This run uses the IHP SG13G2 PDK with a modified .lib file. The gates' delay, capacitance and power values were changed, so the results differ from those of the original IHP SG13G2. The other PDK files (.lef, .gds, wire RC) are unchanged.

===== config.mk =====
export PLATFORM = ihp-sg13g2
export DESIGN_NAME = lut_eval_pipe
export DESIGN_NICKNAME = d
export VERILOG_FILES = /design/src/rtl/lut_eval_pkg.sv /design/src/rtl/lut_skid_buf.sv /design/src/rtl/lut_eval_pipe.sv
export SDC_FILE = /design/constraint.sdc
export NUM_CORES = 1
export LEC_CHECK = 0
export BUFFER_PORTS_ARGS = -buffer_cell sg13g2_buf_2
export CAP_MARGIN = 20
export CORE_MARGIN = 35
export CORE_UTILIZATION = 57
export DETAILED_ROUTE_END_ITERATION = 8
export GPL_TIMING_DRIVEN = 0
export HOLD_SLACK_MARGIN = 0.15
export LIB_FILES = /design/modified/sg13g2_stdcell_typ_1p20V_25C.lib
export PLACE_DENSITY = 0.86
export SYNTH_ARGS = -nofsm -noshare
export SYNTH_HDL_FRONTEND = slang
export SYNTH_SLANG_ARGS = --single-unit

===== constraint.sdc =====
create_clock -name clk -period 2.2 [get_ports clk]
set_input_delay 0.22 -clock clk [delete_from_list [all_inputs] [get_ports clk]]
set_output_delay 0.22 -clock clk [all_outputs]
set_load 0.02 [all_outputs]

===== src/rtl/lut_eval_pkg.sv =====
// Shared types and helpers for the LUT evaluator.
// Latency: n/a (package only).
// Backpressure: n/a (package only).
package lut_eval_pkg;

    localparam int N_IN_MAX = 6;

    typedef enum logic {
        RUN  = 1'b0,
        LOAD = 1'b1
    } state_t;

    // Number of truth-table entries for an n-input LUT; sizes beyond the
    // supported maximum are clamped so elaboration never explodes.
    function automatic int table_width(input int n);
        return (n > N_IN_MAX) ? (1 << N_IN_MAX) : (1 << n);
    endfunction

endpackage


===== src/rtl/lut_skid_buf.sv =====
// Two-entry in-order result buffer with a 1-bit payload.
// Latency: a push is visible at dout (empty low) the cycle after it is sampled.
// Backpressure: full blocks new pushes; a pop only takes effect when not empty.
//
// Ports: clk, rst (sync, active-high); push/din write side; pop read side;
//        full/empty status; dout is the registered head entry.
module lut_skid_buf (
    input  logic clk,
    input  logic rst,
    input  logic push,
    input  logic din,
    input  logic pop,
    output logic full,
    output logic empty,
    output logic dout
);

    logic [1:0] cnt_q;
    logic       head_q;
    logic       tail_q;
    logic       push_ok;
    logic       pop_ok;

    assign full    = (cnt_q == 2'd2);
    assign empty   = (cnt_q == 2'd0);
    assign dout    = head_q;
    assign push_ok = push && !full;
    assign pop_ok  = pop && !empty;

    always_ff @(posedge clk) begin
        if (rst) begin
            cnt_q  <= 2'd0;
            head_q <= 1'b0;
            tail_q <= 1'b0;
        end else begin
            case ({push_ok, pop_ok})
                2'b10: begin
                    if (cnt_q == 2'd0) head_q <= din;
                    else               tail_q <= din;
                    cnt_q <= cnt_q + 2'd1;
                end
                2'b01: begin
                    head_q <= tail_q;
                    cnt_q  <= cnt_q - 2'd1;
                end
                2'b11: begin
                    // Occupancy unchanged; the new entry lands behind whatever remains.
                    if (cnt_q == 2'd1) begin
                        head_q <= din;
                    end else begin
                        head_q <= tail_q;
                        tail_q <= din;
                    end
                end
                default: ;
            endcase
        end
    end

endmodule


===== src/rtl/lut_eval_pipe.sv =====
// Reprogrammable N_IN-input truth-table evaluator with a serial table reload port.
// Latency: result valid one cycle after the input handshake.
// Backpressure: in_ready drops when the 2-entry output buffer is full or a reload is in progress.
//
// Ports: clk, rst (sync, active-high); in_valid/in_ready/in_data input stream;
//        out_valid/out_ready/out_data result stream; cfg_start/cfg_valid/cfg_din
//        serial reload (MSB first); cfg_busy/cfg_done reload status.
// Optional macro LUT_EVAL_READBACK_EN adds cfg_dout: the old table bit at the
// index being replaced, registered one cycle after each cfg_valid sample.
module lut_eval_pipe
    import lut_eval_pkg::*;
#(
    parameter int                             N_IN = 4,
    parameter logic [table_width(N_IN)-1:0]   INIT = 16'h4724
) (
    input  logic            clk,
    input  logic            rst,
    input  logic            in_valid,
    output logic            in_ready,
    input  logic [N_IN-1:0] in_data,
    output logic            out_valid,
    input  logic            out_ready,
    output logic            out_data,
    input  logic            cfg_start,
    input  logic            cfg_valid,
    input  logic            cfg_din,
    output logic            cfg_busy,
    output logic            cfg_done
`ifdef LUT_EVAL_READBACK_EN
    ,
    output logic            cfg_dout
`endif
);

    localparam int              W        = table_width(N_IN);
    localparam logic [N_IN:0]   CNT_FULL = {1'b1, {N_IN{1'b0}}};

    state_t          state_q;
    state_t          state_nxt;
    logic [W-1:0]    lut_q;
    logic [W-1:0]    shadow_q;
    logic [N_IN:0]   cnt_q;
    logic            load_done;
    logic            in_fire;
    logic            out_fire;
    logic            buf_full;
    logic            buf_empty;

    // The commit cycle is the LOAD cycle in which the counter already shows a full table.
    assign load_done = (state_q == LOAD) && (cnt_q == CNT_FULL);
    assign in_ready  = (state_q == RUN) && !buf_full;
    assign in_fire   = in_valid && in_ready;
    assign out_valid = !buf_empty;
    assign out_fire  = out_valid && out_ready;
    assign cfg_busy  = (state_q == LOAD);
    assign cfg_done  = load_done;

    always_ff @(posedge clk) begin
        if (rst) state_q <= RUN;
        else     state_q <= state_nxt;
    end

    always_comb begin
        state_nxt = state_q;
        case (state_q)
            RUN:     if (cfg_start) state_nxt = LOAD;
            LOAD:    if (load_done) state_nxt = RUN;
            default: state_nxt = RUN;
        endcase
    end

    // Table, shadow and counter. cfg_valid in RUN and cfg_start in LOAD fall through untouched.
    always_ff @(posedge clk) begin
        if (rst) begin
            lut_q    <= INIT;
            shadow_q <= '0;
            cnt_q    <= '0;
        end else if (state_q == RUN) begin
            if (cfg_start) begin
                shadow_q <= '0;
                cnt_q    <= '0;
            end
        end else if (load_done) begin
            lut_q <= shadow_q;
        end else if (cfg_valid) begin
            shadow_q <= {shadow_q[W-2:0], cfg_din};
            cnt_q    <= cnt_q + (N_IN+1)'(1);
        end
    end

`ifdef LUT_EVAL_READBACK_EN
    // Bit arriving at count c lands at index W-1-c, which is the bitwise inverse of c.
    logic [N_IN-1:0] rd_idx;
    assign rd_idx = ~cnt_q[N_IN-1:0];

    always_ff @(posedge clk) begin
        if (rst) begin
            cfg_dout <= 1'b0;
        end else if ((state_q == LOAD) && !load_done && cfg_valid) begin
            cfg_dout <= lut_q[rd_idx];
        end
    end
`endif

    lut_skid_buf u_out_buf (
        .clk   (clk),
        .rst   (rst),
        .push  (in_fire),
        .din   (lut_q[in_data]),
        .pop   (out_fire),
        .full  (buf_full),
        .empty (buf_empty),
        .dout  (out_data)
    );

endmodule


===== ihp-sg13g2_excerpts/config.mk =====
# From ihp-sg13g2/config.mk (excerpt)
# The design's config.mk overrides what is set with ?=.
export DONT_USE_CELLS += \
sg13g2_lgcp_1 \
sg13g2_sighold \
sg13g2_slgcp_1 \
sg13g2_dfrbp_2
export MIN_ROUTING_LAYER    ?= Metal2
export MAX_ROUTING_LAYER    ?= Metal5

===== ihp-sg13g2_excerpts/tech.lef =====
# From ihp-sg13g2/lef/sg13g2_tech.lef (excerpt)
LAYER Metal2
  TYPE ROUTING ;
  DIRECTION VERTICAL ;
  PITCH 0.48 ;
  WIDTH 0.20 ;
END Metal2
LAYER Metal3
  TYPE ROUTING ;
  DIRECTION HORIZONTAL ;
  PITCH 0.42 ;
  WIDTH 0.20 ;
END Metal3
LAYER Metal4
  TYPE ROUTING ;
  DIRECTION VERTICAL ;
  PITCH 0.48 ;
  WIDTH 0.20 ;
END Metal4
LAYER Metal5
  TYPE ROUTING ;
  DIRECTION HORIZONTAL ;
  PITCH 0.42 ;
  WIDTH 0.20 ;
END Metal5
# From ihp-sg13g2/lef/sg13g2_stdcell.lef (excerpt)
SITE CoreSite
  CLASS CORE ;
  SIZE 0.48 BY 3.78 ;
END CoreSite

===== ihp-sg13g2_excerpts/setRC.tcl =====
# From ihp-sg13g2/setRC.tcl (excerpt)
# Resistance in kohm and capacitance in pF, per um of wire. Final timing uses extracted values instead.
set_layer_rc -layer Metal2 -resistance 2.53519E-03 -capacitance 1.69121E-04
set_layer_rc -layer Metal3 -resistance 1.54329E-03 -capacitance 1.82832E-04
set_layer_rc -layer Metal4 -resistance 6.31424E-04 -capacitance 1.66454E-04
set_layer_rc -layer Metal5 -resistance 6.84051E-04 -capacitance 8.57431E-05
set_wire_rc -signal -resistance 2.07259E-03 -capacitance 1.73072E-04
set_wire_rc -clock -resistance 2.48603E-03 -capacitance 1.44812E-04

===== ihp-sg13g2_excerpts/modified/cells.lib =====
/* modified .lib: these are not the original PDK's values */
/* Excerpt of the modified library that the flow read. Cells: for some kinds of gate, the type with
   the most instances after synthesis of the first run. Some cells of the worst setup path after
   layout of the first run are included. Delay tables are given for some arcs of that path, cut to
   the rows and columns near its slews and loads. The other tables are samples, cut to their first
   index points. Other cells, attributes and tables are omitted. */
/* /design/modified/sg13g2_stdcell_typ_1p20V_25C.lib (modified) */
library (sg13g2_stdcell_typ_1p20V_25C) {
  delay_model : table_lookup;
  capacitive_load_unit (1,pf);
  leakage_power_unit : "1pW";
  time_unit : "1ns";
  voltage_unit : "1V";
  nom_voltage : 1.2;
  power_lut_template (POWER_7x7ds1) {
    variable_1 : input_transition_time;
    variable_2 : total_output_net_capacitance;
  }
  lu_table_template (TIMING_DELAY_7x7ds1) {
    variable_1 : input_net_transition;
    variable_2 : total_output_net_capacitance;
  }
  power_lut_template (passive_POWER_7x1ds1) {
    variable_1 : input_transition_time;
  }
  cell (sg13g2_a21oi_1) {
    area : 9.072;
    cell_leakage_power : 46.9356;
    pin (Y) {
      direction : "output";
      function : "!((A1*A2)+B1)";
      timing () {
        related_pin : "A1";
        timing_sense : negative_unate;
        timing_type : combinational;
        cell_rise (TIMING_DELAY_7x7ds1) {
          index_1 ("0.0186, 0.0966, 0.174");
          index_2 ("0.001, 0.0234, 0.039");
          values ( \
            "0.0337753, 0.128666, 0.19349", \
            "0.0523064, 0.152037, 0.217166", \
            "0.0624504, 0.171685, 0.237643" \
          );
        }
      }
      internal_power () {
        related_pin : "B1";
        rise_power (POWER_7x7ds1) {
          index_1 ("0.0186, 0.0966, 0.174");
          index_2 ("0.001, 0.0234");
          values ( \
            "0.00330717, 0.00396702", \
            "0.00321951, 0.00360002", \
            "0.00344661, 0.00348712" \
          );
        }
      }
    }
    pin (A1) {
      direction : "input";
      capacitance : 0.00325503;
      rise_capacitance : 0.00322479;
      fall_capacitance : 0.00328527;
    }
    pin (A2) {
      direction : "input";
      capacitance : 0.00329345;
      rise_capacitance : 0.00334349;
      fall_capacitance : 0.00324341;
    }
    pin (B1) {
      direction : "input";
      capacitance : 0.00310855;
      rise_capacitance : 0.0031847;
      fall_capacitance : 0.00303241;
    }
  }
  cell (sg13g2_and2_1) {
    area : 9.072;
    cell_leakage_power : 88.0704;
    pin (X) {
      direction : "output";
      function : "(A*B)";
      timing () {
        related_pin : "A";
        timing_sense : positive_unate;
        timing_type : combinational;
        cell_rise (TIMING_DELAY_7x7ds1) {
          index_1 ("0.0186, 0.0966, 0.174");
          index_2 ("0.001, 0.0234");
          values ( \
            "0.0483972, 0.0986099", \
            "0.0718957, 0.122819", \
            "0.087316, 0.138842" \
          );
        }
      }
    }
    pin (A) {
      direction : "input";
      capacitance : 0.00277139;
      rise_capacitance : 0.00277336;
      fall_capacitance : 0.00276941;
    }
    pin (B) {
      direction : "input";
      capacitance : 0.00276437;
      rise_capacitance : 0.00282256;
      fall_capacitance : 0.00270619;
    }
  }
  cell (sg13g2_buf_1) {
    area : 7.2576;
    cell_leakage_power : 50.7458;
    pin (X) {
      direction : "output";
      function : "A";
      timing () {
        related_pin : "A";
        timing_sense : positive_unate;
        timing_type : combinational;
        cell_rise (TIMING_DELAY_7x7ds1) {
          index_1 ("0.0186, 0.0966");
          index_2 ("0.0234, 0.039, 0.0648");
          values ( \
            "0.0830268, 0.114402, 0.16619", \
            "0.107444, 0.13887, 0.190577" \
          );
        }
      }
    }
    pin (A) {
      direction : "input";
      capacitance : 0.00242183;
      rise_capacitance : 0.00245322;
      fall_capacitance : 0.00239043;
    }
  }
  cell (sg13g2_buf_2) {
    area : 9.072;
    pin (X) {
      direction : "output";
      function : "A";
      timing () {
        related_pin : "A";
        timing_sense : positive_unate;
        timing_type : combinational;
        cell_rise (TIMING_DELAY_7x7ds1) {
          index_1 ("0.0186, 0.0966, 0.174");
          index_2 ("0.001, 0.0468");
          values ( \
            "0.0403692, 0.0908654", \
            "0.067326, 0.118601", \
            "0.0847678, 0.137109" \
          );
        }
        cell_fall (TIMING_DELAY_7x7ds1) {
          index_1 ("0.0186, 0.0966");
          index_2 ("0.001, 0.0468, 0.078");
          values ( \
            "0.0439543, 0.088249, 0.113548", \
            "0.0700767, 0.115307, 0.140668" \
          );
        }
      }
    }
    pin (A) {
      direction : "input";
      capacitance : 0.00280261;
      rise_capacitance : 0.00284941;
      fall_capacitance : 0.00275581;
    }
  }
  cell (sg13g2_dfrbpq_1) {
    area : 48.9888;
    cell_leakage_power : 193.996;
    pin (Q) {
      direction : "output";
      function : "IQ";
      timing () {
        related_pin : "CLK";
        timing_sense : non_unate;
        timing_type : rising_edge;
        cell_rise (TIMING_DELAY_7x7ds1) {
          index_1 ("0.0186, 0.0966, 0.174");
          index_2 ("0.001, 0.0234");
          values ( \
            "0.159438, 0.225987", \
            "0.197761, 0.264896", \
            "0.223943, 0.290955" \
          );
        }
      }
    }
    pin (CLK) {
      direction : "input";
      capacitance : 0.00282507;
      rise_capacitance : 0.00302874;
      fall_capacitance : 0.00258746;
      internal_power () {
        rise_power (passive_POWER_7x1ds1) {
          index_1 ("0.0186, 0.0966");
          values ( \
            "0.0174539, 0.0168436" \
          );
        }
      }
    }
    pin (D) {
      direction : "input";
      capacitance : 0.00144801;
      rise_capacitance : 0.00143772;
      fall_capacitance : 0.00145831;
    }
    pin (RESET_B) {
      direction : "input";
      capacitance : 0.00518839;
      rise_capacitance : 0.00519852;
      fall_capacitance : 0.00517995;
    }
    ff (IQ,IQN) {
      clear : "RESET_B'";
      clocked_on : "CLK";
      next_state : "D";
    }
  }
  cell (sg13g2_inv_1) {
    area : 5.4432;
    cell_leakage_power : 23.9412;
    pin (Y) {
      direction : "output";
      function : "!(A)";
      timing () {
        related_pin : "A";
        timing_sense : negative_unate;
        timing_type : combinational;
        cell_rise (TIMING_DELAY_7x7ds1) {
          index_1 ("0.0186, 0.0966, 0.174");
          index_2 ("0.001, 0.0234, 0.039");
          values ( \
            "0.0148066, 0.0611258, 0.0922586", \
            "0.02868, 0.0917129, 0.124086", \
            "0.0356107, 0.115942, 0.152091" \
          );
        }
      }
    }
    pin (A) {
      direction : "input";
      capacitance : 0.00301082;
      rise_capacitance : 0.00306516;
      fall_capacitance : 0.0029565;
    }
  }
  cell (sg13g2_mux2_1) {
    area : 18.144;
    cell_leakage_power : 147.803;
    pin (X) {
      direction : "output";
      function : "(!S*A0)+(S*A1)";
      timing () {
        related_pin : "A0";
        timing_sense : positive_unate;
        timing_type : combinational;
        cell_rise (TIMING_DELAY_7x7ds1) {
          index_1 ("0.0186, 0.0966");
          index_2 ("0.001, 0.0234");
          values ( \
            "0.0544337, 0.103091", \
            "0.0789026, 0.127789" \
          );
        }
      }
    }
    pin (A0) {
      direction : "input";
      capacitance : 0.00314202;
      rise_capacitance : 0.00319;
      fall_capacitance : 0.00309403;
    }
    pin (A1) {
      direction : "input";
      capacitance : 0.00325961;
      rise_capacitance : 0.0033074;
      fall_capacitance : 0.00321182;
    }
    pin (S) {
      direction : "input";
      capacitance : 0.00570685;
      rise_capacitance : 0.00575915;
      fall_capacitance : 0.00565455;
    }
  }
  cell (sg13g2_nand2_1) {
    area : 7.2576;
    cell_leakage_power : 62.5591;
    pin (Y) {
      direction : "output";
      function : "!(A*B)";
      internal_power () {
        related_pin : "B";
        rise_power (POWER_7x7ds1) {
          index_1 ("0.0186, 0.0966, 0.174");
          index_2 ("0.001, 0.0234");
          values ( \
            "0.00232096, 0.00249651", \
            "0.00213945, 0.00233454", \
            "0.00227787, 0.00226116" \
          );
        }
      }
    }
    pin (A) {
      direction : "input";
      capacitance : 0.00268391;
      rise_capacitance : 0.00272271;
      fall_capacitance : 0.00264512;
    }
    pin (B) {
      direction : "input";
      capacitance : 0.00276965;
      rise_capacitance : 0.00287931;
      fall_capacitance : 0.00265999;
    }
  }
  cell (sg13g2_nand2b_1) {
    area : 9.072;
    pin (Y) {
      direction : "output";
      function : "!(!A_N*B)";
      timing () {
        related_pin : "B";
        timing_sense : negative_unate;
        timing_type : combinational;
        cell_fall (TIMING_DELAY_7x7ds1) {
          index_1 ("0.0186, 0.0966, 0.174");
          index_2 ("0.001, 0.0234, 0.039");
          values ( \
            "0.0431552, 0.151057, 0.223967", \
            "0.0697328, 0.191481, 0.265446", \
            "0.0859855, 0.226667, 0.304317" \
          );
        }
      }
    }
    pin (A_N) {
      direction : "input";
      capacitance : 0.00208523;
      rise_capacitance : 0.00211305;
      fall_capacitance : 0.0020574;
    }
    pin (B) {
      direction : "input";
      capacitance : 0.00281359;
      rise_capacitance : 0.00292365;
      fall_capacitance : 0.00270355;
    }
  }
  cell (sg13g2_nor2b_1) {
    area : 9.072;
    cell_leakage_power : 52.1032;
    pin (Y) {
      direction : "output";
      function : "!(A+!B_N)";
      timing () {
        related_pin : "A";
        timing_sense : negative_unate;
        timing_type : combinational;
        cell_rise (TIMING_DELAY_7x7ds1) {
          index_1 ("0.0186, 0.0966");
          index_2 ("0.001, 0.0234, 0.039");
          values ( \
            "0.046625, 0.221876, 0.340898", \
            "0.0768954, 0.268435, 0.387609" \
          );
        }
      }
    }
    pin (A) {
      direction : "input";
      capacitance : 0.00412211;
      rise_capacitance : 0.00422631;
      fall_capacitance : 0.00401791;
    }
    pin (B_N) {
      direction : "input";
      capacitance : 0.00319496;
      rise_capacitance : 0.00323754;
      fall_capacitance : 0.00315239;
    }
  }
  cell (sg13g2_o21ai_1) {
    area : 9.072;
    cell_leakage_power : 83.5824;
    pin (Y) {
      direction : "output";
      function : "!((A1+A2)*B1)";
      timing () {
        related_pin : "A1";
        timing_sense : negative_unate;
        timing_type : combinational;
        cell_rise (TIMING_DELAY_7x7ds1) {
          index_1 ("0.0186, 0.0966");
          index_2 ("0.001, 0.0234");
          values ( \
            "0.0828835, 0.277297", \
            "0.118232, 0.31748" \
          );
        }
      }
    }
    pin (A1) {
      direction : "input";
      capacitance : 0.00424815;
      rise_capacitance : 0.00436487;
      fall_capacitance : 0.00413144;
    }
    pin (A2) {
      direction : "input";
      capacitance : 0.00420916;
      rise_capacitance : 0.0044447;
      fall_capacitance : 0.00397361;
    }
    pin (B1) {
      direction : "input";
      capacitance : 0.00404413;
      rise_capacitance : 0.00415752;
      fall_capacitance : 0.00393075;
    }
  }
  cell (sg13g2_or2_1) {
    area : 9.072;
    cell_leakage_power : 44.809;
    pin (X) {
      direction : "output";
      function : "(A+B)";
    }
    pin (A) {
      direction : "input";
      capacitance : 0.00293781;
      rise_capacitance : 0.00292657;
      fall_capacitance : 0.00294905;
    }
    pin (B) {
      direction : "input";
      capacitance : 0.00273357;
      rise_capacitance : 0.00279526;
      fall_capacitance : 0.00267187;
    }
  }
  cell (sg13g2_or4_1) {
    area : 14.5152;
    pin (X) {
      direction : "output";
      function : "(A+B+C+D)";
      timing () {
        related_pin : "D";
        timing_sense : positive_unate;
        timing_type : combinational;
        cell_fall (TIMING_DELAY_7x7ds1) {
          index_1 ("0.0186, 0.0966, 0.174");
          index_2 ("0.001, 0.0234, 0.039");
          values ( \
            "0.102723, 0.16603, 0.196615", \
            "0.1216, 0.185166, 0.215473", \
            "0.1391, 0.202957, 0.233486" \
          );
        }
      }
    }
    pin (A) {
      direction : "input";
      capacitance : 0.00307954;
      rise_capacitance : 0.00309521;
      fall_capacitance : 0.00306387;
    }
    pin (B) {
      direction : "input";
      capacitance : 0.00297161;
      rise_capacitance : 0.00301338;
      fall_capacitance : 0.00292985;
    }
    pin (C) {
      direction : "input";
      capacitance : 0.00293262;
      rise_capacitance : 0.00299329;
      fall_capacitance : 0.00287197;
    }
    pin (D) {
      direction : "input";
      capacitance : 0.00283493;
      rise_capacitance : 0.00295902;
      fall_capacitance : 0.00271083;
    }
  }
  cell (sg13g2_tiehi) {
    area : 7.2576;
    cell_leakage_power : 36.001;
    pin (L_HI) {
      direction : "output";
      function : "1";
    }
  }
}

The following results are with the modified .lib, not the original.
# --- Word-level counts from Yosys, hierarchy flattened ---
# Index checks and enable logic that the tools add are counted.
totals:
  input_bits: 11
  out_inout_bits: 5
  ff_bits: 42
  elab_cells: 60
op_classes:
  muxes: 20
  n_eq_ne: 11
  reduce_logical: 17
  n_lt_le_gt_ge: 1
  n_bitwise: 1
  add_sub_neg: 3
op_table:
  columns: ["operator", "n"]
  rows:
  - ["$mux 16", 4]
  - ["$mux 5", 4]
  - ["$ne 2x2->1 const B", 4]
  - ["$mux 1", 7]
  - ["$eq 2x2->1 const B", 3]
  - ["$logic_and 1x1->1", 6]
  - ["$reduce_and 3->1", 2]
  - ["$reduce_bool 2->1", 3]
  - ["$add 5x1->5 const B", 1]
  - ["$eq 5x5->1 const B", 1]
  - ["$lt 4x5->1 const B", 1]
  - ["$bmux 1 s4", 1]
  - ["$eq 2x1->1 const B", 2]
  - ["$pmux 1 s2", 2]
  - ["$pmux 2 s2", 1]
  - ["$reduce_and 2->1", 2]
  - ["$pmux 1 s3", 1]
  - ["$reduce_bool 3->1", 1]
  - ["$add 2x1->2 const B", 1]
  - ["$logic_not 1->1", 2]
  - ["$logic_not 2->1", 1]
  - ["$ne 2x1->1 const B", 1]
  - ["$sub 2x1->2 const B", 1]
  - ["$not 1->1", 1]

# --- Longest topological paths before layout ---
# Gate-level depths: netlist of the first run.
logic_depth:
  depth_word: 8
  ltp_mapped: 8

# --- By module ---
# From an unflattened synthesis of the first run, not the netlist that was laid out.
unflattened:
  cells_unflattened: 226
  hier_area_um2: 4060.6
modules_own_cells:
  columns: ["module", "cells_per_inst", "seq_area_each_um2", "instances", "area_each_um2"]
  rows:
  - ["lut_eval_pipe", 192, 1861.6, 1, 3554.4]
  - ["lut_skid_buf", 34, 196.0, 1, 506.2]

# --- Worst setup path after synthesis of the first run ---
# Ideal clock, no wire load.
synth_timing:
  kind: "register -> register"
  from: "reg state_q, in the netlist cfg_busy"
  to: "reg u_out_buf.cnt_q[1]"
  path_buffers: 1
  t_required_ns: 2.070
  path_slack_ns: 1.243
  stages_incl_launch_ff: 7
  period_less_slack_ns: 0.957
  t_arrival_ns: 0.827
  path_cell_list: "dfrbpq_1 -> buf_8 -> nand2b_2 -> nor2_2 -> a21oi_1 -> o21ai_1 -> nor2b_1"
synth_via:
  elab_chain_cells: 6
  elab_cells_between_ends: 8
  classes_between: "eq/ne: 2; mux: 1; bitwise: 1; reduce/logical: 4"
synth_rtl:
  columns: ["element", "line_no", "text"]
  rows:
  - ["start: declaration", "lut_eval_pipe.sv:38", "state_t state_q;"]
  - ["start signal: assignment", "lut_eval_pipe.sv:60", "else state_q <= state_nxt;"]
  - ["$not 1->1 *", null, null]
  - ["$logic_and 1x1->1 *", "lut_eval_pipe.sv:51", "assign in_ready = (state_q == RUN) && !buf_full;"]
  - ["$logic_and 1x1->1 *", "lut_eval_pipe.sv:52", "assign in_fire = in_valid && in_ready;"]
  - ["$logic_and 1x1->1 *", "lut_skid_buf.sv:27", "assign push_ok = push && !full;"]
  - ["$eq 2x1->1 or $eq 2x2->1 (tied branches)", "lut_skid_buf.sv:36", "case ({push_ok, pop_ok})"]
  - ["$pmux 2 s2 or $reduce_bool 2->1 (tied branches)", null, null]
  - ["end signal: assignment", "lut_skid_buf.sv:40", "cnt_q <= cnt_q + 2'd1;"]
  - ["end signal: assignment", "lut_skid_buf.sv:44", "cnt_q <= cnt_q - 2'd1;"]
  - ["end: declaration", "lut_skid_buf.sv:18", "logic [1:0] cnt_q;"]
# Every way passes the cells marked *; elsewhere a longest branch is shown, timed or not.
# A chain may end at the register's enable or synchronous reset.

# --- Final worst setup path of the first run ---
layout_timing:
  from: "reg state_q, in the netlist cfg_busy"
  to: "out cfg_done"
layout_via:
  elab_chain_cells: 1
layout_rtl:
  columns: ["element", "line_no", "text"]
  rows:
  - ["$logic_and 1x1->1", "lut_eval_pipe.sv:50", "assign load_done = (state_q == LOAD) && (cnt_q == CNT_FULL);"]
  - ["end: declaration", "lut_eval_pipe.sv:28", "output logic cfg_done"]
# Every way passes these cells.

# --- Cells and area after synthesis of the first run, for the excerpt's cell types ---
synth_cell_usage:
  columns: ["lib_cell", "n", "total_area_um2"]
  rows:
  - ["dfrbpq_1", 42, 2057.5]
  - ["nand2_1", 40, 290.3]
  - ["a21oi_1", 35, 317.5]
  - ["buf_1", 11, 79.8]
  - ["mux2_1", 8, 145.2]
  - ["or2_1", 8, 72.6]
  - ["buf_2", 6, 54.4]
  - ["nor2b_1", 6, 54.4]
  - ["o21ai_1", 6, 54.4]
  - ["nand2b_1", 4, 36.3]
  - ["and2_1", 3, 27.2]
  - ["inv_1", 3, 16.3]
  - ["or4_1", 1, 14.5]
  - ["tiehi", 1, 7.3]
  - ["types not in the excerpt (11)", 42, 593.3]
  - ["all cells", 216, 3821.1]

# --- Slew, load and delay along the final worst setup path of the first run ---
# With extracted wires. A load is pins plus wire; the timer also models wire resistance, so a delay can differ from the table's value at that load.
layout_launch:
  kind: "register -> output"
  launch_clk_at_ns: 0.1573
layout_arcs:
  columns: ["lib_cell", "pins", "edges", "input_wire_delay_ns", "in_slew_ns", "fanout", "load_pF", "cell_delay_ns", "out_arrival_ns"]
  rows:
  - ["dfrbpq_1", "CLK -> Q", "rise -> rise", 0.0000, 0.0303, 2, 0.0142, 0.2044, 0.3617]
  - ["buf_8", "A -> X", "rise -> rise", 0.0000, 0.0673, 2, 0.0093, 0.0596, 0.4213]
  - ["buf_1", "A -> X", "rise -> rise", 0.0001, 0.0148, 8, 0.0355, 0.1057, 0.5271]
  - ["nand2b_1", "B -> Y", "rise -> fall", 0.0008, 0.1080, 2, 0.0082, 0.1120, 0.6400]
  - ["or4_1", "D -> X", "fall -> fall", 0.0000, 0.0763, 1, 0.0041, 0.1253, 0.7653]
  - ["buf_2", "A -> X", "fall -> fall", 0.0000, 0.0326, 7, 0.0313, 0.0778, 0.8431]
  - ["inv_1", "A -> Y", "fall -> rise", 0.0006, 0.0433, 4, 0.0168, 0.0555, 0.8992]
  - ["buf_2", "A -> X", "rise -> rise", 0.0001, 0.0561, 3, 0.0145, 0.0683, 0.9676]
  - ["buf_1", "A -> X", "rise -> rise", 0.0000, 0.0296, 8, 0.0341, 0.1077, 1.0753]
  - ["buf_2", "A -> X", "rise -> rise", 0.0006, 0.1040, 1, 0.0234, 0.0938, 1.1697]
layout_path_end:
  t_arrival_ns: 1.1702
  t_required_ns: 1.9800
  path_slack_ns: 0.8098

The following results are with the modified .lib, not the original.
==> impl_results.md, run 1 <==
* Post-CTS Hold Buffers at 0
* Iter 0 DRT Violations at 138
* Worst min path class: input port to flop
* Worst slew pin tran at 0.1983 ns
* Pwr per Cell Area at 488.9 mW/mm^2
* Rows at 20
* Clk_skew at 0.004286 ns
* Area Overhead vs Synth at 17.76%
* Int Pwr at 1.952 mW
* Setup Crit Path Kind: flop to output port
* Clock Sinks at 42
* Count of final setup violators at 0
* Setup TNS Final at 0 ns
* WP data required at 1.98 ns
* Initial Util at 61.94%
* Hold wc startpoint: cfg_din
* Avg Cell Area, Syn at 17.69 um^2
* Tap cells at 0
* Gr usage total at 4.130%
* Final period util at 63.19%
* Synth cell types at 25
* Die Width at 151.9 um
* Crit-path max FO at 8
* Clock Power Share at 20.9%
* CTS tree: done
* Register-to-Register Path Depth at 10
* Share of cells above drive strength 1 at 10.03%
* Total wire length at 6.903 mm
* Vias in the first global route at 1,760
* Outcome: complete, no violations
* Logic pwr share at 5.2%
* Hold depth at 3
* Peak supply drop at 3.897 mV
* Final HPWL DP at 5.452 mm
* Commonest cells in the netlist: dfrbpq_1 (42), nand2_1 (40), a21oi_1 (35)
* R2r endpoint: lut_q[7]$_SDFFE_PP0P_
* Sequential area share after synthesis at 53.85%
* Startpoint types: flop
* Fmax at 719.3 MHz
* R2R setup slack at 0.98 ns
* Critical R2R Launch: cfg_busy$_SDFF_PP0_
* Worst slew margin at 92.09%
* Arr. time, crit path at 1.17 ns
* 1st-pass router iterations at 4
* Clk pin slew, worst setup/hold paths at 0.03 ns
* Total core area at 0.006169 mm^2
* Max-slew violations at 0
* Sw frac at 11.27%
* I/O Buffers at 12
* H-tree depth at 3
* Area after DPL at 0.004336 mm^2
* Net Sw Power at 0.2480 mW
* Max Cap Viol at 0
* Global-route wire length before repair at 11.20 mm
* CTS Buffer Depth at 2
* Hold Path End: shadow_q[0]$_SDFFE_PP0P_
* Seq pwr share at 73.9%
* Share of the synthesized area in the top cell type at 53.85%
* DRT antenna net count at 0
* Placer congestion estimate at 0.5044
* DR vias at 1,775
* WL/cell at 23.09 um
* Synth Flop Type: dfrbpq_1
* Largest cells by area after synthesis: dfrbpq_1 (54%), a21oi_1 (8.3%), nand2_1 (7.6%)
* Most common cell in the netlist: dfrbpq_1
* TritonCTS Buffers at 9
* Fin area at 0.004500 mm^2
* Initial antenna violation count at 0
* Clock Latency Late Sink at 0.16 ns
* Die H at 151.9 um
* Io pins at 16
* Pleak at 69.78 nW
* Fill cells at 297
* Post-synth top area cell: dfrbpq_1
* Nets at 306
* Number of antenna diodes at 0
* Post_cts resized at 0
* Post-Syn Area at 0.003821 mm^2
* Cells after Synth at 216
* Register bit total from synthesis at 42
* Largest net degree at the start of global routing at 9
* Root Buffer: buf_4
* Final hold violations at 0
* Grt ovf at 0
* RSZ-0062 raised after global routing: false
* Vias per inst at 5.936
* Synth Warn # at 1
* Die ar. at 0.02307 mm^2
* Max-fanout violation count at 0
* Tmin final at 1.390 ns
* DR DRC count at 0
* Pwr Total at 2.200 mW
* Post-CTS Setup Bufs at 0
* Critical Path End Type: output port
logic make-up after synthesis:
group	share of synthesized area (%)
simple gates	22.22
mux	8.784
other cells	0.1899
compound gates	10.40
buf+inv	4.558
flops	53.85
metal layers:
| metal | global-route usage [%] | wire, um | vias to the layer above |
|---|---|---|---|
| Metal2 | 10.44 | 3465 | 794 |
| Metal3 | 6.487 | 3078 | 64 |
| Metal4 | 0 | 351 | 2 |
| Metal5 | 0 | 7 | - |
| Metal1 | - | - | 915 |
worst max-delay path: stages, from the launching register on:
cell      delay (ns)
dfrbpq_1        0.20
buf_8           0.06
buf_1           0.11
nand2b_1        0.11
or4_1           0.13
buf_2           0.08
inv_1           0.06
buf_2           0.07
buf_1           0.11
buf_2           0.09
layout make-up:
cell class / count / area, um^2 / share of cell area, %
sequential: 42 / 2058 / 45.73
multi-input combinational: 152 / 1582 / 35.16
tie: 42 / 304.8 / 6.774
timing repair buffer: 27 / 217.7 / 4.839
buffer: 18 / 157.9 / 3.508
clock buffer: 9 / 130.6 / 2.903
clock inverter: 6 / 32.66 / 0.7258
inverter: 3 / 16.33 / 0.3629
stage by stage:
step	utilization (%)	hold slack [ns]	std cells	setup WS (ns)
finish	72.94	0.2301	299	0.8098
global route	72.94	0.2279	299	0.7166
CTS	72.94	0.2253	299	0.7916
detailed placement	70.29	0.2922	284	0.9752
global placement	68.53	0.2782	269	1.198
floorplan	-	0.2670	257	1.243
state kept, by name, summed over array words and instances, names as in the netlist:
signal / flops
lut_q: 16
shadow_q: 16
cnt_q: 5
u_out_buf.cnt_q: 2
cfg_busy: 1
u_out_buf.dout: 1
u_out_buf.tail_q: 1
power groups by stage:
stage	combinational [mW]	clock [mW]	sequential, mW
detailed placement	0.112	0	1.64
global route	0.123	0.490	1.63
floorplan	0.0740	0	1.64
CTS	0.112	0.466	1.63
finish	0.114	0.460	1.63
global placement	0.103	0	1.64
how the worst max path moves through the flow:
stage | startpoint | end | slack [ns]
2_1_floorplan | cfg_busy$_SDFF_PP0_ | u_out_buf.cnt_q[1]$_SDFFE_PP0P_ | 1.24
3_3_place_gp | cfg_busy$_SDFF_PP0_ | cfg_done | 1.20
3_5_place_dp | cfg_busy$_SDFF_PP0_ | cfg_done | 0.98
4_1_cts | cfg_busy$_SDFF_PP0_ | cfg_done | 0.79
5_1_grt | cfg_busy$_SDFF_PP0_ | cfg_done | 0.72
6_report | cfg_busy$_SDFF_PP0_ | cfg_done | 0.81
cells in the final DEF, fill, tap and decap left out:
| master | count |
|---|---|
| buf_1 | 26 |
| a21o_1 | 2 |
| nor4_1 | 1 |
| a21oi_1 | 35 |
| mux4_1 | 5 |
| tiehi | 42 |
| o21ai_1 | 6 |
| nor2b_1 | 6 |
| nand2_1 | 40 |
| or2_1 | 8 |
| nor2_2 | 1 |
| nor2_1 | 4 |
| or3_1 | 3 |
| nand3_1 | 4 |
| buf_2 | 18 |
| or4_1 | 1 |
| inv_1 | 9 |
| buf_4 | 9 |
| nand2b_2 | 1 |
| and2_1 | 3 |
| nand4_1 | 18 |
| nor3_1 | 2 |
| dfrbpq_1 | 42 |
| mux2_1 | 8 |
| buf_8 | 1 |
| nand2b_1 | 4 |
Power figures use the tool's default switching activity.
==> run 2, diff against run 1 <==
Settings changed: ABC_AREA from default to 1, PLACE_DENSITY 0.86 to 0.85.
Clock period 2.2 ns to 1.3 ns, I/O delays scaled along.
The following results are with the modified .lib, not the original.
==> run 2 against run 1 <==
Sequential share of layout area shrank 4.9 points. Clock-buffer cell count is the same. Clock power up 69%. Cell count is 32% higher. Sequential power is 69% higher. Hold slack worse by 0.060 ns. Total power rose by 72%. Via count up 17%. Synthesized area increased by 11%.
==> impl_results.md, run 2 <==
* Outcome: complete, no violations
* Hold depth at 3 (unchanged)
* Pwr Total at 3.779 mW (+72%)
* DRT antenna net count at 0 (unchanged)
* Register-to-Register Path Depth at 14 (+4)
* Area Overhead vs Synth at 19.50%
* Arr. time, crit path at 1.23 ns (+0.06 ns)
* I/O Buffers at 13 (+1)
* Commonest cells in the netlist: a21oi_1 (80), inv_1 (67), dfrbpq_1 (42)
* 1st-pass router iterations at 4 (unchanged)
* CP Depth at 14 (+5)
* Post-Syn Area at 0.004224 mm^2 (+11%)
* Global-route wire length before repair at 11.98 mm (+6.9%)
* Peak supply drop at 7.102 mV (+82%)
* Largest cells by area after synthesis: dfrbpq_1 (49%), a21oi_1 (17%), inv_1 (8.6%)
* Placer congestion estimate at 0.4822 (-4.4%)
* Final HPWL DP at 6.159 mm (+13%)
* Tap cells at 0 (unchanged)
* Synth Warn # at 1 (unchanged)
* H-tree depth at 3 (unchanged)
* Io pins at 16 (unchanged)
* TritonCTS Buffers at 9 (unchanged)
* Fmax at 832.5 MHz
* Root Buffer: buf_4
* Vias per inst at 5.225 (-12%)
* RSZ-0062 raised after global routing: false
* Worst slew margin at 90.15% (-1.9 points)
* Post-synth top area cell: dfrbpq_1
* Share of the synthesized area in the top cell type at 48.71% (-5.1 points)
* Synth cell types at 28 (+12%)
* Setup TNS Final at 0 ns (unchanged)
* Vias in the first global route at 2,005 (+14%)
* Pwr per Cell Area at 748.7 mW/mm^2 (+53%)
* Most frequent CP cell: buf_4
* Avg Cell Area, Syn at 13.85 um^2 (-22%)
* Count of final setup violators at 0 (unchanged)
* Final instance count without filler cells at 396 (+32%)
* Critical R2R Launch: cfg_busy$_SDFF_PP0_
* WL/cell at 19.40 um (-16%)
* Grt ovf at 0 (unchanged)
* Hold slack at 0.1700 ns (-0.06011 ns)
* Sequential area share after synthesis at 48.71% (-5.1 points)
* Most common cell in the netlist: a21oi_1
* Final period util at 92.40%
* Cells after Synth at 305 (+41%)
* Die ar. at 0.02436 mm^2 (+5.6%)
* Worst min path class: input port to flop
* WP data required at 1.33 ns (-0.65 ns)
* CTS Buffer Depth at 2 (unchanged)
* Total core area at 0.007145 mm^2 (+16%)
* Clk_skew at 0.005821 ns (+0.001536 ns)
* Register bit total from synthesis at 42 (unchanged)
* Max-slew violations at 0 (unchanged)
* Synth Flop Type: dfrbpq_1
* Max Cap Viol at 0 (unchanged)
* Final hold violations at 0 (unchanged)
* Largest net degree at the start of global routing at 9 (unchanged)
* Initial antenna violation count at 0 (unchanged)
* Number of antenna diodes at 0 (unchanged)
* Share of cells above drive strength 1 at 11.87% (+1.8 points)
* Startpoint types: flop
* Iter 0 DRT Violations at 110 (-20%)
* DP Worst Slack at -0.1786 ns (-1.154 ns)
* Die Width at 156.1 um (+2.8%)
* Clk pin slew, worst setup/hold paths at 0.03 ns (about the same)
* Final WS setup at 0.09875 ns (-0.7111 ns)
* CP Buf/Inv Count at 9 (+2)
* Rows at 22 (+10%)
* CP peak stage delay at 0.20 ns (about the same)
* Clock Latency Late Sink at 0.16 ns (about the same)
* Placed Cells at 376 (+32%)
* Crit-path max FO at 8 (unchanged)
* Worst slew pin tran at 0.2470 ns (+0.04871 ns)
* CTS tree: done
* Gr usage total at 4.303% (+0.17 points)
* Die H at 156.1 um (+2.8%)
* DR DRC count at 0 (unchanged)
* Tmin final at 1.201 ns
* Critical Path End Type: flop
* DR vias at 2,069 (+17%)
* Leading cell type in the layout, fill and taps excluded: a21oi_1
* Total wire length at 7.683 mm (+11%)
* Hold wc startpoint: rst
* Pleak at 85.40 nW (+22%)
* CP Cell Sequence: buf_16 -> inv_8 -> buf_4 -> nor3_2 -> buf_1 -> a22oi_1 -> buf_4 -> buf_2 -> nand2_2 -> buf_8 -> inv_2 -> buf_4 -> a21oi_1 -> nor2_1
* Critical path launch point: cfg_busy$_SDFF_PP0_
* Max-fanout violation count at 0 (unchanged)
* Largest regs: lut_q: 16 flops, shadow_q: 16 flops, cnt_q: 5 flops
* Setup Crit Path Kind: flop to flop
* Initial Util at 59.12% (-2.8 points)
* Clock Sinks at 42 (unchanged)
* Most frequent cells in the layout: a21oi_1 (80), inv_1 (73), tiehi (42), dfrbpq_1 (41), nor2_1 (27)
* Fill cells at 354 (+19%)
* Slowest CP cell: dfrbpq_2
* Nets at 403 (+32%)
* Family with the most delay on the worst path: buffers and inverters
[run 2: changes by cell type after synthesis, sizes merged, moves of 6 or more]
cell / delta
nand4: -6
a21oi: +45
nand2: -17
nor2: +23
mux2: -8
inv: +69
and2: +8
or2: -6
[run 2: logic make-up (layout without fill, tap and decap cells)]
group	after synthesis	after routing	synth area share [%]
simple gates	83	83	16.84
compound gates	90	90	19.50
flops	42	42	48.71
buf+inv	88	138	14.43
xor+xnor	1	1	0.3436
other cells	1	42	0.1718
[run 2: routing by layer]
metal | wire length (um) | global-route usage [%]
Metal5 | 0 | 0
Metal4 | 323 | 0
Metal3 | 3115 | 6.323
Metal2 | 4244 | 11.45
[run 2: worst register-to-register path, stage by stage (launching register included)]
cell and delay [ns]:
dfrbpq_2 0.20, buf_16 0.06, inv_8 0.02, buf_4 0.08, nor3_2 0.06, buf_1 0.05
a22oi_1 0.05, buf_4 0.08, buf_2 0.09, nand2_2 0.09, buf_8 0.07, inv_2 0.02
buf_4 0.07, a21oi_1 0.05, nor2_1 0.07
[run 2: worst paths after layout]
path / to / slack (ns)
worst max register to register: cnt_q[0]$_SDFFE_PP0P_ / 0.1
worst max-delay path: cnt_q[0]$_SDFFE_PP0P_ / 0.1
worst min register to register: u_out_buf.dout$_SDFFE_PP0P_ / 0.29
worst min-delay path: lut_q[2]$_SDFFE_PP1P_ / 0.17
[run 2: cell type report]
type	instances	area [um^2]	area share [%]
Buffer	16	186.9	3.702
Clock buffer	9	130.6	2.588
Clock inverter	6	32.66	0.6470
Inverter	72	422.8	8.375
Multi-Input combinational cell	174	1550	30.70
Sequential cell	42	2059	40.80
Tie cell	42	304.8	6.039
Timing Repair Buffer	35	361.1	7.153
[run 2: metrics by stage]
stage / utilization (%) / cell area [um^2]
floorplan: - / 4521
global placement: 64.93 / 4639
detailed placement: 66.66 / 4763
CTS: 69.86 / 4991
global route: 70.65 / 5048
finish: 70.65 / 5048
[run 2: power breakdown]
group | switching, mW | internal (mW) | total [mW]
clock | 0.309 | 0.467 | 0.776
combinational | 0.128 | 0.118 | 0.246
sequential | 0.00849 | 2.75 | 2.76
[run 2: repair_timing]
item | CTS | global route
endpoints found under the setup margin | 30 | 14
resized for setup | 8 | 9
hold buffers | 2 | 0
pin swaps | 2 | 2
endpoints found under the hold margin | 1 | 0
setup buffers | 2 | 1
==> run 3, diff against run 2 <==
Settings changed: REMOVE_ABC_BUFFERS from default to 1, SYNTH_HIERARCHICAL from default to 1.
The following results are with the modified .lib, not the original.
==> run 3 against run 2 <==
Sequential share of layout area up 0.46 points. Global-route usage about the same. Total power up 1.4%. Flip-flop and latch count unchanged. Clock skew down 0.00073 ns. Cell count up 4.5%. First-iteration DRC count down 22%. Fmax up 0.74%.
==> impl_results.md, run 3 <==
* Outcome: complete, no violations
* R2r endpoint: shadow_q[4]$_SDFFE_PP0P_
* Largest cells by area after synthesis: dfrbpq_1 (47%), a21oi_1 (19%), inv_1 (10%)
* Share of cells above drive strength 1 at 9.662% (-2.2 points)
* Post-synth top area cell: dfrbpq_1
* Arr. time, crit path at 1.23 ns (about the same)
* Iter 0 DRT Violations at 86 (-22%)
* GRT Metal4 Usage at 0% (unchanged)
* Initial antenna violation count at 0 (unchanged)
* CTS Buffer Depth at 2 (unchanged)
* DR DRC count at 0 (unchanged)
* R2R setup slack at 0.11 ns (about the same)
* Fin area at 0.004991 mm^2 (-1.1%)
* Clock Latency Late Sink at 0.16 ns (about the same)
* Nets at 421 (+4.5%)
* WP data required at 1.34 ns (about the same)
* Vias in the first global route at 2,098 (+4.6%)
* Placed Cells at 399 (+6.1%)
* Total wire length at 7.813 mm (+1.7%)
* Post-Syn Area at 0.004414 mm^2 (+4.5%)
* Max Cap Viol at 0 (unchanged)
* H-tree depth at 3 (unchanged)
* Share of the synthesized area in the top cell type at 46.61% (-2.1 points)
* Final instance count without filler cells at 414 (+4.5%)
* Area Overhead vs Synth at 13.07%
* TritonCTS Buffers at 9 (unchanged)
* Worst Setup EP: shadow_q[4]$_SDFFE_PP0P_
* RSZ-0062 raised after global routing: false
* Pleak at 90.41 nW (+5.9%)
* CTS tree: done
* Final period util at 91.73% (-0.67 points)
* Crit-path max FO at 8 (unchanged)
* Largest regs: lut_q: 16 flops, shadow_q: 16 flops, cnt_q: 5 flops
* Pwr per Cell Area at 767.5 mW/mm^2 (+2.5%)
* Root Buffer: buf_4
* Gr usage total at 4.328% (+0.025 points)
* Die Width at 158.0 um (+1.2%)
* Final WS setup at 0.1075 ns (+0.008769 ns)
* Synth Warn # at 4 (+3)
* Register-to-Register Path Depth at 11 (-3)
* Cells after Synth at 335 (+9.8%)
* Worst min path class: input port to flop
* Startpoint types: flop
* Critical R2R Launch: cnt_q[1]$_SDFFE_PP0P_
* Clk pin slew, worst setup/hold paths at 0.03 ns (about the same)
* Placer congestion estimate at 0.4916 (+1.9%)
* Setup Crit Path Kind: flop to flop
* Worst slew pin tran at 0.1587 ns (-0.08834 ns)
* Worst slew margin at 93.67% (+3.5 points)
* Die ar. at 0.02497 mm^2 (+2.5%)
* Post-CTS Hold Buffers at 0 (-2)
* Metal3 usage at 7.009% (+0.69 points)
* Die H at 158.0 um (+1.2%)
* Family with the most delay on the worst path: buffers and inverters
* Tap cells at 0 (unchanged)
* Global-route wire length before repair at 12.28 mm (+2.5%)
* CP Depth at 11 (-3)
* Fmax at 838.6 MHz (+0.74%)
* CP peak stage delay at 0.21 ns (about the same)
* Register bit total from synthesis at 42 (unchanged)
* Number of antenna diodes at 0 (unchanged)
* Seq. cell area at 0.002059 mm^2 (unchanged)
* Synth Flop Type: dfrbpq_1
* Rows at 22 (unchanged)
* CP Cell Sequence: inv_1 -> and2_1 -> and2_1 -> a21oi_2 -> buf_1 -> buf_2 -> and2_2 -> buf_1 -> buf_2 -> nand2_1 -> a21oi_1
* Final HPWL DP at 6.000 mm (-2.6%)
* CP Buf/Inv Count at 5 (-4)
* Grt ovf at 0 (unchanged)
* Fill cells at 375 (+5.9%)
* Max-slew violations at 0 (unchanged)
* Critical path launch point: cnt_q[1]$_SDFFE_PP0P_
* Most frequent cells in the layout: a21oi_1 (92), inv_1 (87), tiehi (42), dfrbpq_1 (41), nand2_1 (31)
* DRT antenna net count at 0 (unchanged)
* Multi-input gate area at 0.001657 mm^2 (+6.9%)
* Total core area at 0.007305 mm^2 (+2.2%)
* Clk_skew at 0.005093 ns (-0.0007277 ns)
* Clock Sinks at 42 (unchanged)
* Max-fanout violation count at 0 (unchanged)
* 1st-pass router iterations at 4 (unchanged)
* Initial Util at 60.43% (+1.3 points)
* Final hold violations at 0 (unchanged)
* Vias per inst at 5.176 (-0.93%)
* Peak supply drop at 12.19 mV (+72%)
* I/O Buffers at 15 (+2)
* Synth cell types at 24 (-14%)
* Count of final setup violators at 0 (unchanged)
* DP Worst Slack at 0.02827 ns (+0.2069 ns)
* WL/cell at 18.87 um (-2.7%)
* Most common cell in the netlist: a21oi_1
* Area after DPL at 0.004821 mm^2 (+1.2%)
* Sequential area share after synthesis at 46.61% (-2.1 points)
* Largest net degree at the start of global routing at 9 (unchanged)
* GRT busiest layer: Metal2
* Io pins at 16 (unchanged)
* Slowest CP cell: dfrbpq_1
* Global Route Metal2 Usage at 10.68% (-0.76 points)
* Tmin final at 1.192 ns (-0.008769 ns)
* DR vias at 2,143 (+3.6%)
* Avg Cell Area, Syn at 13.18 um^2 (-4.8%)
* Commonest cells in the netlist: a21oi_1 (92), inv_1 (81), dfrbpq_1 (42)
* Critical Path End Type: flop
* Leading cell type in the layout, fill and taps excluded: a21oi_1
* Setup TNS Final at 0 ns (unchanged)
* Pwr Total at 3.831 mW (+1.4%)
[run 3: cell count changes after synthesis, sizes merged]
cell	before	now
a21oi	80	97
inv	72	86
nand4	12	0
nand2	23	32
nor2b	1	5
nor3	3	0
nor2	28	26
a221oi	1	0
and3	0	1
mux2	0	1
nand3	2	3
o21ai	8	9
tiehi	1	2
xnor2	1	0
[run 3: power by group]
part / switching [mW] / internal, mW
logic: 0.157 / 0.119
clock network: 0.309 / 0.466
registers: 0.0154 / 2.76
total: 0.481 / 3.35
[run 3: how the worst min path moves through the flow]
stage	start	to	slack, ns	cells past startpoint
final	cfg_din	shadow_q[0]$_SDFFE_PP0P_	0.17	4
after floorplan	rst	cnt_q[2]$_SDFFE_PP0P_	0.18	1
after global routing	cfg_din	shadow_q[0]$_SDFFE_PP0P_	0.16	4
after detailed placement	lut_q[1]$_SDFFE_PP0P_	lut_q[1]$_SDFFE_PP0P_	0.26	2
after global placement	lut_q[13]$_SDFFE_PP0P_	lut_q[13]$_SDFFE_PP0P_	0.25	2
after CTS	cfg_din	shadow_q[0]$_SDFFE_PP0P_	0.16	4
[run 3: cell families (layout without fill, tap and decap cells)]
family | after synthesis | after routing | synth area share [%]
compound gates | 107 | 107 | 22.65
mux | 1 | 1 | 0.4110
simple gates | 81 | 81 | 14.47
buf+inv | 102 | 141 | 15.54
other cells | 2 | 42 | 0.3288
flops | 42 | 42 | 46.61
[run 3: what timing repair did]
action                                  in CTS  in global routing
endpoints found under the setup margin       1                 16
setup buffers                                0                  0
hold endpoints to repair                     0                  0
resized for setup                            1                  3
[run 3: per-stage QoR]
stage / hold slack (ns) / util (%)
after floorplan: 0.1777 / -
after global placement: 0.2533 / 63.51
after detailed placement: 0.2600 / 66.00
after CTS: 0.1617 / 68.26
after global routing: 0.1610 / 68.33
final: 0.1684 / 68.33
[run 3: worst register-to-register path: stages (launching register included)]
cell	delay, ns
dfrbpq_1	0.21
inv_1	0.05
and2_1	0.07
and2_1	0.06
a21oi_2	0.04
buf_1	0.08
buf_2	0.10
and2_2	0.08
buf_1	0.12
buf_2	0.12
nand2_1	0.08
a21oi_1	0.06
[run 3: cell type report]
type,instances,share of cell area [%]
clock buffer,9,2.617
multi-input combinational,189,33.19
sequential,42,41.26
tie,42,6.107
inverter,86,9.706
clock inverter,6,0.6543
timing repair buffer,40,6.470
[run 3: per-layer routing]
layer   vias up  part of all wire [%]  wire, um
Metal1     1176                     -         -
Metal5        -                     0         0
Metal2      919                    54      4252
Metal4        0                   2.4       184
Metal3       48                    43      3377
